$ cat src/rtl/wb_port_arbiter_pkg.sv
// Shared widths, FSM encoding and the hard-wired zero register index for the
// register-file write-port arbiter.
package wb_port_arbiter_pkg;

  localparam int WB_REG_WIDTH  = 32;
  localparam int WB_ADDR_WIDTH = 5;
  localparam int X0_REG        = 0;
  localparam int STARVE_CNT_W  = 4;

  typedef enum logic [1:0] {
    IDLE  = 2'd0,
    HOLD  = 2'd1,
    FORCE = 2'd2
  } wb_state_e;

endpackage

$ cat src/rtl/wb_port_arbiter_hold_buf.sv
// One-entry holding buffer for an MDU result waiting for the write port.
module wb_hold_buf
  import wb_port_arbiter_pkg::*;
#(
  parameter int REG_WIDTH  = WB_REG_WIDTH,
  parameter int ADDR_WIDTH = WB_ADDR_WIDTH
) (
  input  logic                  clk,
  input  logic                  reset_n,
  input  logic                  load,
  input  logic                  clear,
  input  logic [ADDR_WIDTH-1:0] load_rd,
  input  logic [REG_WIDTH-1:0]  load_data,
  output logic                  valid,
  output logic [ADDR_WIDTH-1:0] rd,
  output logic [REG_WIDTH-1:0]  data
);

  logic                  vld_p0;
  logic [ADDR_WIDTH-1:0] rd_p0;
  logic [REG_WIDTH-1:0]  data_p0;

  // Capture stage: rd is visible to the hazard unit, so it resets with valid.
  always_ff @(posedge clk or negedge reset_n) begin
    if (!reset_n) begin
      vld_p0 <= 1'b0;
      rd_p0  <= '0;
    end else if (load) begin
      vld_p0 <= 1'b1;
      rd_p0  <= load_rd;
    end else if (clear) begin
      vld_p0 <= 1'b0;
    end
  end

  always_ff @(posedge clk) begin
    if (load) data_p0 <= load_data;
  end

  assign valid = vld_p0;
  assign rd    = rd_p0;
  assign data  = data_p0;

endmodule

$ cat src/rtl/wb_port_arbiter.sv
// Register-file write-port arbiter: pipeline writeback has priority, MDU
// results wait in a one-entry buffer and force a one-cycle stall if starved.
module wb_port_arbiter
  import wb_port_arbiter_pkg::*;
#(
  parameter int REG_WIDTH    = WB_REG_WIDTH,
  parameter int ADDR_WIDTH   = WB_ADDR_WIDTH,
  parameter int STARVE_LIMIT = 4
) (
  input  logic                  clk,
  input  logic                  reset_n,
  input  logic                  pipe_wb_valid,
  input  logic [ADDR_WIDTH-1:0] pipe_wb_rd,
  input  logic [REG_WIDTH-1:0]  pipe_wb_data,
  output logic                  pipe_wb_stall,
  input  logic                  mdu_valid,
  output logic                  mdu_ready,
  input  logic [ADDR_WIDTH-1:0] mdu_rd,
  input  logic [REG_WIDTH-1:0]  mdu_data,
  output logic                  mdu_pend_valid,
  output logic [ADDR_WIDTH-1:0] mdu_pend_rd,
  output logic                  rf_we,
  output logic [ADDR_WIDTH-1:0] rf_waddr,
  output logic [REG_WIDTH-1:0]  rf_wdata
);

  localparam logic [ADDR_WIDTH-1:0]   ZERO_RD   = ADDR_WIDTH'(X0_REG);
  localparam logic [STARVE_CNT_W-1:0] LIMIT_CNT = STARVE_CNT_W'(STARVE_LIMIT);
  localparam logic [STARVE_CNT_W-1:0] CNT_MAX   = '1;

  function automatic logic [STARVE_CNT_W-1:0] sat_inc(input logic [STARVE_CNT_W-1:0] v);
    return (v == CNT_MAX) ? v : v + 1'b1;
  endfunction

  wb_state_e                state_q, state_d;
  logic [STARVE_CNT_W-1:0]  starve_q, starve_d;
  logic                     pipe_req, mdu_req;
  logic                     grant_pipe, grant_mdu;
  logic                     buf_load, buf_clear;
  logic                     buf_valid;
  logic [ADDR_WIDTH-1:0]    buf_rd;
  logic [REG_WIDTH-1:0]     buf_data;

  logic                     vld_p1;
  logic [ADDR_WIDTH-1:0]    waddr_p1;
  logic [REG_WIDTH-1:0]     wdata_p1;

  assign pipe_req = pipe_wb_valid && (pipe_wb_rd != ZERO_RD);
  assign mdu_req  = mdu_valid && (mdu_rd != ZERO_RD);

  wb_hold_buf #(
    .REG_WIDTH (REG_WIDTH),
    .ADDR_WIDTH(ADDR_WIDTH)
  ) u_hold_buf (
    .clk      (clk),
    .reset_n  (reset_n),
    .load     (buf_load),
    .clear    (buf_clear),
    .load_rd  (mdu_rd),
    .load_data(mdu_data),
    .valid    (buf_valid),
    .rd       (buf_rd),
    .data     (buf_data)
  );

  always_ff @(posedge clk or negedge reset_n) begin
    if (!reset_n) begin
      state_q  <= IDLE;
      starve_q <= '0;
    end else begin
      state_q  <= state_d;
      starve_q <= starve_d;
    end
  end

  always_comb begin
    state_d       = state_q;
    starve_d      = starve_q;
    grant_pipe    = 1'b0;
    grant_mdu     = 1'b0;
    buf_load      = 1'b0;
    buf_clear     = 1'b0;
    pipe_wb_stall = 1'b0;
    mdu_ready     = 1'b0;
    unique case (state_q)
      IDLE: begin
        mdu_ready  = 1'b1;
        grant_pipe = pipe_req;
        // An MDU result aimed at x0 is accepted and dropped here.
        if (mdu_req) begin
          buf_load = 1'b1;
          starve_d = '0;
          state_d  = HOLD;
        end
      end
      HOLD: begin
        if (!pipe_req) begin
          grant_mdu = 1'b1;
          buf_clear = 1'b1;
          state_d   = IDLE;
        end else if (pipe_wb_rd == buf_rd) begin
          // The younger pipeline write makes the buffered MDU value dead.
          grant_pipe = 1'b1;
          buf_clear  = 1'b1;
          state_d    = IDLE;
        end else begin
          grant_pipe = 1'b1;
          starve_d   = sat_inc(starve_q);
          if (sat_inc(starve_q) == LIMIT_CNT) state_d = FORCE;
        end
      end
      FORCE: begin
        pipe_wb_stall = 1'b1;
        grant_mdu     = 1'b1;
        buf_clear     = 1'b1;
        starve_d      = '0;
        state_d       = IDLE;
      end
      default: state_d = IDLE;
    endcase
  end

  // Write stage: winner of this cycle reaches the register file next cycle.
  always_ff @(posedge clk or negedge reset_n) begin
    if (!reset_n) begin
      vld_p1   <= 1'b0;
      waddr_p1 <= '0;
      wdata_p1 <= '0;
    end else begin
      vld_p1 <= grant_pipe || grant_mdu;
      if (grant_pipe) begin
        waddr_p1 <= pipe_wb_rd;
        wdata_p1 <= pipe_wb_data;
      end else if (grant_mdu) begin
        waddr_p1 <= buf_rd;
        wdata_p1 <= buf_data;
      end
    end
  end

  assign rf_we          = vld_p1;
  assign rf_waddr       = waddr_p1;
  assign rf_wdata       = wdata_p1;
  assign mdu_pend_valid = buf_valid;
  assign mdu_pend_rd    = buf_rd;

endmodule

$ cat config.mk
export PLATFORM = asap7
export DESIGN_NAME = wb_port_arbiter
export DESIGN_NICKNAME = d
export VERILOG_FILES = /design/src/rtl/wb_port_arbiter_pkg.sv /design/src/rtl/wb_port_arbiter_hold_buf.sv /design/src/rtl/wb_port_arbiter.sv
export SDC_FILE = /design/constraint.sdc
export NUM_CORES = 1
export LEC_CHECK = 0
export BUFFER_PORTS_ARGS = -buffer_cell BUFx2_ASAP7_75t_R
export CAP_MARGIN = 20
export CORE_UTILIZATION = 45
export CORNER = BC
export DETAILED_ROUTE_END_ITERATION = 10
export GPL_TIMING_DRIVEN = 0
export PLACE_DENSITY = 0.73
export SLEW_MARGIN = 40
export SYNTH_ARGS = -nofsm -noshare
export SYNTH_HDL_FRONTEND = slang
export SYNTH_SLANG_ARGS = --single-unit
$ cat constraint.sdc
# times in ps, capacitances in fF
create_clock -name clk -period 410 [get_ports clk]
set_input_delay 20.5 -clock clk [delete_from_list [all_inputs] [get_ports clk]]
set_output_delay 20.5 -clock clk [all_outputs]
set_load 0.5 [all_outputs]
==> impl_metrics.ini, run 1 <==
[global_routing]
maximum_number_of_pins_on_one_net_before_global_route_repair = 51
grt_first_pass_wirelength_um = 2180
grt_pass1_vias = 4919
grt_util_all_layers = 0.0941
gr-total-overflow = 0

[detailed_routing]
remaining_drc_errors = 0
dr.pass1.iters = 4
drt_iter0_markers = 75
finalWirelength_um = 1340
final_antenna_net_count = 0
final_routed_wire_length_divided_by_cell_count_um = 1.66
drt-vias-per-instance = 5.82
num_vias = 4683

[synth]
synth_async_sr_flop_share = 0.610
ys_top_cells_by_area = DFFASRHQNx1_ASAP7_75t_R 33%, DFFHQNx1_ASAP7_75t_R 16%, AOI211x1_ASAP7_75t_R 11%
synth-warning-count = 1
syn-cell-area_um2 = 58.3
number_of_library_cell_types_mapped_by_synthesis = 31
ys_ff_latch = 82
syn_area_per_cell_um2 = 0.150
area_fraction_of_the_dominant_cell_type_after_synthesis = 0.325
synth_sequential_area_ratio = 0.485
synth_flop_cell = DFFASRHQNx1_ASAP7_75t_R
syn-instance-count = 388
synth.largest_area_cell = DFFASRHQNx1_ASAP7_75t_R

[pwr]
total_power_mw = 1.60
power_leakage_nw = 41.2
max-vdd-ir-drop_mv = 5.59
power-per-cell-area_mw_per_mm2 = 19000

[worst_hold_path]
hp-class = in2reg
hold_path_end = u_hold_buf.valid$_DFFE_PN0P_
hold_path.startpoint = mdu_valid
timing.hold.worst_path_depth = 4

[worst_setup_path]
timing.critical_path.to_type = flop
timing.rr.start = u_hold_buf.rd[3]$_DFFE_PN0P_
worstPathRequired_ps = 443
critPathArrivalTime_ps = 225
critical_path.reg2reg.endpoint = starve_q[2]$_DFFE_PN0P_
critical_path_class = reg2reg
startpoint_type = flop
reg2reg_setup_slack_ps = 217
reg2reg_depth = 5
worstPathMaxFanout = 5

[layout]
fraction_of_layout_cells_with_a_size_suffix_above_1 = 0.521
num-nets-final = 796
flow.area_growth_from_synthesis_pct = 44.3
diodes = 0
instances_no_fill = 805

[flow_run]
timing.max_cap.violations = 0

[die]
die_area_um2 = 179
core-area_um2 = 126
die_w_um = 13.4
std_cell_rows = 41
die-height_um = 13.4
num_io_pins = 124
starting_density_of_the_core = 0.464

[place]
gp_congestion = 0.537
placement.io_buffers = 123
dp_cells = 642
dp_hpwl_um = 916

[clock_network]
clkSinkCount = 82
cts.root.buffer_cell = BUFx4_ASAP7_75t_R
clkTransAtPathRegs_ps = 18
clk_latency_ps = 47
clk_path_buf_depth = 2
tritoncts_clock_tree = done
cts-htree-levels = 3
cts-buffers-inserted = 9
post_cts.resized_instances = 0

[sta]
rsz0062_at_grt = false
setup-tns-final_ps = 0
timing_worst_slew_pin_value_ps = 168
worst_clock_skew_ps = 2.85
hold_viol = 0
final_max_slew_viol_count = 0
max_freq_ghz = 5.19
timing.slew.headroom = 0.475
min_period_ps = 193
count_of_final_setup_violators = 0
post-route-period-util = 0.470

[outcome]
result_of_the_run = finished, final reports clean
[registers in the layout (all words and copies together), names as in the netlist]
name / cells
rf_wdata: 32
state_q: 2
u_hold_buf.rd: 5
rf_we: 1
rf_waddr: 5
starve_q: 4
u_hold_buf.valid: 1
u_hold_buf.data: 32
[cell families after synthesis]
family          after synthesis  synth area share
compound gates              122             0.245
xor+xnor                      8            0.0225
buf+inv                      76            0.0900
flops                        82             0.485
other cells                   1          0.000750
simple gates                 99             0.157
[how the worst max path moves through the flow]
| stage | from | end | slack, ps | cells past startpoint |
|---|---|---|---|---|
| floorplan | u_hold_buf.rd[3]$_DFFE_PN0P_ | starve_q[2]$_DFFE_PN0P_ | 233 | 5 |
| global placement | u_hold_buf.rd[3]$_DFFE_PN0P_ | starve_q[2]$_DFFE_PN0P_ | 224 | 5 |
| detailed placement | u_hold_buf.rd[3]$_DFFE_PN0P_ | starve_q[2]$_DFFE_PN0P_ | 223 | 5 |
| CTS | u_hold_buf.rd[3]$_DFFE_PN0P_ | starve_q[2]$_DFFE_PN0P_ | 219 | 5 |
| global route | u_hold_buf.rd[3]$_DFFE_PN0P_ | starve_q[2]$_DFFE_PN0P_ | 213 | 5 |
| finish | u_hold_buf.rd[3]$_DFFE_PN0P_ | starve_q[2]$_DFFE_PN0P_ | 217 | 5 |
[placed cells by master, fill, tap and decap left out, types with 4 or more instances in the layout]
cell type                instances
BUFx6f_ASAP7_75t_R               6
BUFx2_ASAP7_75t_R              277
BUFx4_ASAP7_75t_R                9
NOR2x1_ASAP7_75t_R              40
TIEHIx1_ASAP7_75t_R             50
DFFASRHQNx1_ASAP7_75t_R         50
XNOR2x2_ASAP7_75t_R              5
AO21x2_ASAP7_75t_R              12
BUFx4f_ASAP7_75t_R               9
AND3x1_ASAP7_75t_R               6
BUFx3_ASAP7_75t_R                8
DFFHQNx1_ASAP7_75t_R            32
AOI211x1_ASAP7_75t_R            37
AO21x1_ASAP7_75t_R              68
INVx1_ASAP7_75t_R               49
AND2x2_ASAP7_75t_R              38
NAND2x1_ASAP7_75t_R              4
[cells in the mapped netlist, types with 2 or more instances]
master / number
AND2x2_ASAP7_75t_R: 38
AND3x1_ASAP7_75t_R: 6
AO21x1_ASAP7_75t_R: 68
AO21x2_ASAP7_75t_R: 12
AOI211x1_ASAP7_75t_R: 37
AOI21x1_ASAP7_75t_R: 2
BUFx12f_ASAP7_75t_R: 2
BUFx2_ASAP7_75t_R: 5
BUFx3_ASAP7_75t_R: 8
BUFx4f_ASAP7_75t_R: 5
BUFx6f_ASAP7_75t_R: 6
DFFASRHQNx1_ASAP7_75t_R: 50
DFFHQNx1_ASAP7_75t_R: 32
INVx1_ASAP7_75t_R: 49
NAND2x1_ASAP7_75t_R: 4
NOR2x1_ASAP7_75t_R: 40
OR2x2_ASAP7_75t_R: 3
OR3x1_ASAP7_75t_R: 2
OR5x1_ASAP7_75t_R: 2
XNOR2x1_ASAP7_75t_R: 2
XNOR2x2_ASAP7_75t_R: 5
[power breakdown]
group / switching, mW / internal [mW] / leakage, nW / total (mW)
Clock: 0.0988 / 0.0832 / 1.17 / 0.182
Combinational: 0.347 / 0.432 / 29.2 / 0.779
Sequential: 0.109 / 0.528 / 10.8 / 0.637
[critical path: stages (launching register included)]
cell and delay (ps):
DFFASRHQNx1_ASAP7_75t_R 54, XNOR2x2_ASAP7_75t_R 30, OR5x2_ASAP7_75t_R 44, NAND3x2_ASAP7_75t_R 23, NAND2x2_ASAP7_75t_R 12, AOI22x1_ASAP7_75t_R 14
[layout make-up]
class,count,area [µm²]
inverters,50,2.20
flip-flops and latches,82,28.3
tie cells,50,2.19
clock inverters,1,0.0729
clock buffers,15,1.53
repair buffers,270,19.7
fillers,610,41.4
plain buffers,26,3.05
multi-input cells,229,24.7
well taps,82,2.39
[metrics by stage]
stage                     area [µm²]   util  hold slack (ps)  worst slack [ps]
after floorplan                 60.4      -             3.60               233
after global placement          71.8  0.572             35.2               224
after detailed placement        71.8  0.572             35.4               223
after CTS                       83.0  0.661            -13.3               219
after global routing            84.1  0.670            0.555               213
final                           84.1  0.670             2.53               217
[layer usage]
metal	up-vias	global-route usage	routed length [µm]
M1	1875	-	-
M2	2448	0.196	482
M3	273	0.191	657
M4	87	0.0312	113
M5	0	0.0459	87
M6	0	0	0
M7	-	0	0
[what timing repair did]
item	in CTS	in global routing
setup buffers	0	0
endpoints found under the setup margin	0	0
endpoints found under the hold margin	75	9
hold buffers	132	15
No activity file was read; power rests on OpenSTA's default activity.
==> inputs of run 2 (changes only) <==
Clock period 410 ps to 190 ps, I/O delays scaled along.
==> run 2 against run 1 <==
Against the previous run: the run now ends with negative hold slack unresolved; cell area is 7.7% higher; clock power is 120% higher; largest power group unchanged; sequential share of layout area is 2.4 points lower.
==> impl_metrics.ini, run 2 (synthesis gave the netlist of run 1 again) <==
[outcome]
result_of_the_run = complete, but fails checks
violations = negative hold slack

[pwr]
clock_power_share = 0.106
power_switching_mw = 1.28
share_seq_of_total_power = 0.368
comb_power_share = 0.526
total_power_mw = 3.72
power-per-cell-area_mw_per_mm2 = 41100
power_leakage_nw = 45.5
p_sw_frac = 0.343
power.internal_mw = 2.44
max-vdd-ir-drop_mv = 12.7

[worst_setup_path]
startpoint_type = flop
worstPathMaxFanout = 5
critPathArrivalTime_ps = 218
critical_path_class = reg2reg
critical_path.reg2reg.endpoint = starve_q[2]$_DFFE_PN0P_
timing.critical_path.to_type = flop
timing.rr.start = u_hold_buf.rd[2]$_DFFE_PN0P_
reg2reg_depth = 5
reg2reg_setup_slack_ps = 5
worstPathRequired_ps = 223

[die]
die_area_um2 = 179
num_io_pins = 124
die_w_um = 13.4
core-area_um2 = 126
std_cell_rows = 41
starting_density_of_the_core = 0.464
die-height_um = 13.4

[clock_network]
clk_latency_ps = 47
clk_path_buf_depth = 2
tritoncts_clock_tree = done
cts.root.buffer_cell = BUFx4_ASAP7_75t_R
clkTransAtPathRegs_ps = 18
cts-htree-levels = 3
cts-buffers-inserted = 9
clkSinkCount = 82

[detailed_routing]
finalWirelength_um = 1490
dr.pass1.iters = 4
remaining_drc_errors = 0
drt_iter0_markers = 83
num_vias = 5104
drt-vias-per-instance = 5.75
final_antenna_net_count = 0
final_routed_wire_length_divided_by_cell_count_um = 1.68

[layout]
fraction_of_layout_cells_with_a_size_suffix_above_1 = 0.570
sequential_cell_area_um2 = 28.3
most-common-layout-cells = 351 x BUFx2_ASAP7_75t_R, 68 x AO21x1_ASAP7_75t_R, 50 x DFFASRHQNx1_ASAP7_75t_R, 50 x TIEHIx1_ASAP7_75t_R, 49 x INVx1_ASAP7_75t_R
diodes = 0
layout.cells.most_common = BUFx2_ASAP7_75t_R
flow.area_growth_from_synthesis_pct = 55.3
multi_input_area_um2 = 24.7
instances_no_fill = 887
num-nets-final = 878
fillerInstances = 583

[sta]
hold_viol = 3
timing.slew.headroom = 0.437
final_max_slew_viol_count = 0
count_of_final_setup_violators = 0
final.setup.worst_slack_ps = 4.59
timing_worst_slew_pin_value_ps = 180
max_freq_ghz = 5.39
post-route-period-util = 0.976
rsz0062_at_grt = false
worst_clock_skew_ps = 3.07
fin_worst_hold_slack_ps = -0.820
setup-tns-final_ps = 0
min_period_ps = 185

[worst_hold_path]
hp-class = in2async

[place]
dp_cells = 642
placement.io_buffers = 123
dp_hpwl_um = 916
post_placement_worst_setup_slack_ps = 2.56
gp_congestion = 0.537

[flow_run]
timing.max_cap.violations = 0

[global_routing]
grt_util_all_layers = 0.0956
grt_first_pass_wirelength_um = 2200
grt_pass1_vias = 4929
gr-total-overflow = 0
maximum_number_of_pins_on_one_net_before_global_route_repair = 51
[run 2: changes by cell type in the layout (fill, tap and decap cells not counted), sizes merged]
cell / change
BUF: +82
[run 2: final cells by class]
cell class / count / share of cell area
tie cells: 50 / 0.0241
multi-input cells: 229 / 0.273
clock buffers: 15 / 0.0169
flip-flops and latches: 82 / 0.312
inverters: 50 / 0.0243
plain buffers: 26 / 0.0377
repair buffers: 352 / 0.284
well taps: 82 / 0.0264
clock inverters: 1 / 0.000805
[run 2: stage by stage]
stage                     hold WS, ps  cell area [µm²]  utilization
after detailed placement         24.4             71.8        0.572
after global routing            0.277             90.6        0.721
after global placement           24.2             71.8        0.572
after CTS                       -25.5             83.3        0.663
final                          -0.820             90.6        0.721
after floorplan                 -7.40             60.4            -
[run 2: how the worst max path moves through the flow]
stage / start / endpoint / slack [ps] / cells past startpoint
after floorplan: u_hold_buf.rd[3]$_DFFE_PN0P_ / starve_q[2]$_DFFE_PN0P_ / 13 / 5
after global placement: u_hold_buf.rd[3]$_DFFE_PN0P_ / starve_q[2]$_DFFE_PN0P_ / 4 / 5
after detailed placement: u_hold_buf.rd[3]$_DFFE_PN0P_ / starve_q[2]$_DFFE_PN0P_ / 3 / 5
after CTS: u_hold_buf.rd[0]$_DFFE_PN0P_ / starve_q[2]$_DFFE_PN0P_ / 2 / 5
after global routing: state_q[1]$_DFFE_PN0P_ / u_hold_buf.data[19]$_DFFE_PP_ / 0.2 / 9
final: u_hold_buf.rd[2]$_DFFE_PN0P_ / starve_q[2]$_DFFE_PN0P_ / 5 / 5
[run 2: layer usage]
metal,GRT usage,routed length (µm)
M7,0,0
M6,0,0
M5,0.0431,97
M4,0.0296,125
M3,0.198,756
M2,0.198,510
[run 2: power by group through the flow]
stage | registers (mW) | clock network [mW] | logic (mW)
after global routing | 1.39 | 0.415 | 2.06
after detailed placement | 1.39 | 0 | 1.62
final | 1.37 | 0.394 | 1.96
after global placement | 1.39 | 0 | 1.60
after CTS | 1.37 | 0.401 | 1.81
after floorplan | 1.37 | 0 | 1.27
[run 2: worst max-delay path: stages (launching register included)]
cell and delay [ps]:
DFFASRHQNx1_ASAP7_75t_R 52, XNOR2x2_ASAP7_75t_R 29, OR5x2_ASAP7_75t_R 39, NAND3x2_ASAP7_75t_R 23, NAND2x2_ASAP7_75t_R 12, AOI22x1_ASAP7_75t_R 14
[run 2: timing repair]
item                                    CTS  global route
setup buffers                             1             6
endpoints found under the hold margin   102            52
gates resized for setup                   0             4
cloned                                    0             0
hold buffers                            134            88
endpoints found under the setup margin    1            17
==> inputs of run 3 (changes only) <==
Settings changed: ABC_AREA set to 1, SLEW_MARGIN 40 to 20.
==> run 3 against run 2 <==
Against the previous run: first-iteration DRC count is 23% lower; area after synthesis is 2.9% higher; clock-buffer cell count is the same; combinational power down 37%; global-route usage grew 0.63 points; cell area fell by 1.3%; die area rose by 2.5%; critical endpoint is now u_hold_buf.data[4]$_DFFE_PP_; via count increased by 4.7%; the flow now finishes without violations.
==> impl_metrics.ini, run 3 <==
[layout]
layout.cells.most_common = BUFx2_ASAP7_75t_R
most-common-layout-cells = 313 x BUFx2_ASAP7_75t_R, 80 x NAND2x1_ASAP7_75t_R, 59 x INVx1_ASAP7_75t_R
num-nets-final = 887
diodes = 0
fraction_of_layout_cells_with_a_size_suffix_above_1 = 0.505
fillerInstances = 640
final_core_util = 0.685
flow.area_growth_from_synthesis_pct = 49.0

[clock_network]
clk_path_buf_depth = 2
cts.root.buffer_cell = BUFx4_ASAP7_75t_R
clkTransAtPathRegs_ps = 20
cts-htree-levels = 3
clk_latency_ps = 48
tritoncts_clock_tree = done
cts-buffers-inserted = 9
clkSinkCount = 82

[synth]
syn-cell-area_um2 = 60.0
synth_flop_cell = DFFASRHQNx1_ASAP7_75t_R
synth_comb_area_leader = simple AND/OR/NAND/NOR gates
synth_async_sr_flop_share = 0.610
synth.largest_area_cell = DFFASRHQNx1_ASAP7_75t_R
syn_area_per_cell_um2 = 0.135
synthAdderAreaFrac = 0
syn-instance-count = 444
netlist_top_cells_count = 80 x NAND2x1_ASAP7_75t_R, 59 x INVx1_ASAP7_75t_R, 50 x DFFASRHQNx1_ASAP7_75t_R, 49 x OA21x2_ASAP7_75t_R, 41 x AO21x1_ASAP7_75t_R
yosys.area_share.xor_xnor = 0.0160
synth_simple_gate_area_share = 0.219
synth_sequential_area_ratio = 0.471
ys_top_cells_by_area = DFFASRHQNx1_ASAP7_75t_R 32%, DFFHQNx1_ASAP7_75t_R 16%, NAND2x1_ASAP7_75t_R 12%
area_fraction_of_the_dominant_cell_type_after_synthesis = 0.316
synth-warning-count = 1
post_synthesis_compound_gate_area_fraction = 0.210
yosysMostFrequentCell = NAND2x1_ASAP7_75t_R
number_of_library_cell_types_mapped_by_synthesis = 27
ys_ff_latch = 82

[worst_setup_path]
worstPathMaxFanout = 10
startpoint_type = flop
reg2reg_setup_slack_ps = 3
critical_path_destination = u_hold_buf.data[4]$_DFFE_PP_
crit_path_max_delay_cell_type = DFFASRHQNx1_ASAP7_75t_R
path_cells = BUFx3, AND2x2, NAND2x1, BUFx3, BUFx3, NAND2x1, OA21x2
critPathTopFamily = buffers and inverters
critical_path.max_stage_delay_ps = 47
worst-path-stages = 7
timing.critical_path.to_type = flop
critical_path_class = reg2reg
worstPathRequired_ps = 230
critPathArrivalTime_ps = 227
critical_path.reg2reg.endpoint = u_hold_buf.data[4]$_DFFE_PP_
worst_path_buffer_plus_inverter_count = 3
timing.rr.start = state_q[0]$_DFFE_PN0P_
reg2reg_depth = 7
worstSetupStartpoint = state_q[0]$_DFFE_PN0P_
critical-path-top-cell-by-count = BUFx3_ASAP7_75t_R

[global_routing]
grt_pass1_vias = 5124
maximum_number_of_pins_on_one_net_before_global_route_repair = 51
grt_first_pass_wirelength_um = 2380
grt_util_all_layers = 0.102
gr-total-overflow = 0

[detailed_routing]
drt_iter0_markers = 64
finalWirelength_um = 1560
dr.max_layer_used = M5
m2_length_um = 534
final_antenna_net_count = 0
dr_wl_m4_um = 136
num_vias = 5345
remaining_drc_errors = 0
dr.pass1.iters = 4
drt-vias-per-instance = 5.95
routed-wl-m3_um = 793
final_routed_wire_length_divided_by_cell_count_um = 1.74

[die]
core-area_um2 = 130
starting_density_of_the_core = 0.460
die_area_um2 = 183
die_w_um = 13.5
std_cell_rows = 42
num_io_pins = 124
die-height_um = 13.5

[sta]
hold_viol = 0
worst_clock_skew_ps = 3.47
count_of_final_setup_violators = 0
timing_worst_slew_pin_value_ps = 171
post-route-period-util = 0.985
setup-tns-final_ps = 0
max_freq_ghz = 5.34
final_max_slew_viol_count = 0
timing.slew.headroom = 0.464
min_period_ps = 187

[worst_hold_path]
hp-class = in2reg

[place]
gp_congestion = 0.547
dp_hpwl_um = 1010
placement.io_buffers = 123

[outcome]
result_of_the_run = finished, final reports clean

[pwr]
power-per-cell-area_mw_per_mm2 = 32100
power_leakage_nw = 47.3
max-vdd-ir-drop_mv = 12.8

[flow_run]
timing.max_cap.violations = 0
## run 3: cell types whose count changed after synthesis, moves of 21 or more
cell                  before  now
OA21x2_ASAP7_75t_R         1   49
AO21x1_ASAP7_75t_R        68   41
OAI21x1_ASAP7_75t_R        0   25
AND2x2_ASAP7_75t_R        38    3
NAND2x1_ASAP7_75t_R        4   80
AND3x1_ASAP7_75t_R         6   27
AOI211x1_ASAP7_75t_R      37    1
## run 3: worst reg2reg max path: stages, from the launching register on
cell	delay [ps]
DFFASRHQNx1_ASAP7_75t_R	47
BUFx3_ASAP7_75t_R	17
AND2x2_ASAP7_75t_R	21
NAND2x1_ASAP7_75t_R	10
BUFx3_ASAP7_75t_R	21
BUFx3_ASAP7_75t_R	30
NAND2x1_ASAP7_75t_R	16
OA21x2_ASAP7_75t_R	18
## run 3: metal layers
| layer | track usage | vias up |
|---|---|---|
| M7 | 0 | - |
| M6 | 0 | 0 |
| M5 | 0.0480 | 0 |
| M4 | 0.0280 | 98 |
| M3 | 0.214 | 351 |
| M2 | 0.209 | 2810 |
| M1 | - | 2086 |
## run 3: area by class of cell
| class | instances | area, µm² | share of cell area |
|---|---|---|---|
| Tap cell | 84 | 2.45 | 0.0274 |
| Sequential cell | 82 | 28.3 | 0.316 |
| Timing Repair Buffer | 305 | 22.3 | 0.249 |
| Clock buffer | 15 | 2.13 | 0.0238 |
| Tie cell | 50 | 2.19 | 0.0245 |
| Multi-Input combinational cell | 274 | 26.8 | 0.300 |
| Inverter | 63 | 2.86 | 0.0320 |
| Clock inverter | 1 | 0.102 | 0.00114 |
| Buffer | 24 | 2.33 | 0.0261 |
## run 3: how the worst min path moves through the flow
stage	start	endpoint	slack [ps]	cells after the start
floorplan	reset_n	rf_waddr[0]$_DFFE_PN0P_	-7	0
global placement	mdu_data[4]	u_hold_buf.data[4]$_DFFE_PP_	27	2
detailed placement	mdu_data[6]	u_hold_buf.data[6]$_DFFE_PP_	27	2
CTS	pipe_wb_data[30]	rf_wdata[30]$_DFFE_PN0P_	-10	4
global route	pipe_wb_rd[3]	rf_waddr[3]$_DFFE_PN0P_	0.8	5
finish	pipe_wb_data[29]	rf_wdata[29]$_DFFE_PN0P_	1	5
## run 3: stage by stage
step | setup WS [ps] | area, µm² | instances | power, mW | hold slack [ps]
3_5_place_dp | -8.53 | 73.6 | 700 | 2.25 | 26.6
3_3_place_gp | -6.60 | 73.6 | 700 | 2.23 | 26.6
6_report | 2.77 | 89.4 | 898 | 2.87 | 1.24
4_1_cts | 0.101 | 86.5 | 861 | 2.84 | -10.5
2_1_floorplan | 6.76 | 62.1 | 493 | 1.97 | -7.40
5_1_grt | -0.887 | 89.4 | 898 | 2.96 | 0.832
## run 3: logic make-up after synthesis
| group | count (synthesis) |
|---|---|
| simple gates | 144 |
| compound gates | 124 |
| buf+inv | 87 |
| flops | 82 |
| xor+xnor | 6 |
| other cells | 1 |
## run 3: power breakdown
part | switching [mW] | total (mW) | leakage [nW] | internal [mW]
Sequential | 0.138 | 1.11 | 10.5 | 0.977
Combinational | 0.585 | 1.23 | 35.0 | 0.647
Clock | 0.232 | 0.521 | 1.90 | 0.290
## run 3: repair_timing
action,in CTS,in global routing
pin swaps,0,0
setup endpoints to repair,33,30
setup buffers,1,2
gates resized for setup,6,5
endpoints found under the hold margin,104,46
hold buffers,144,35
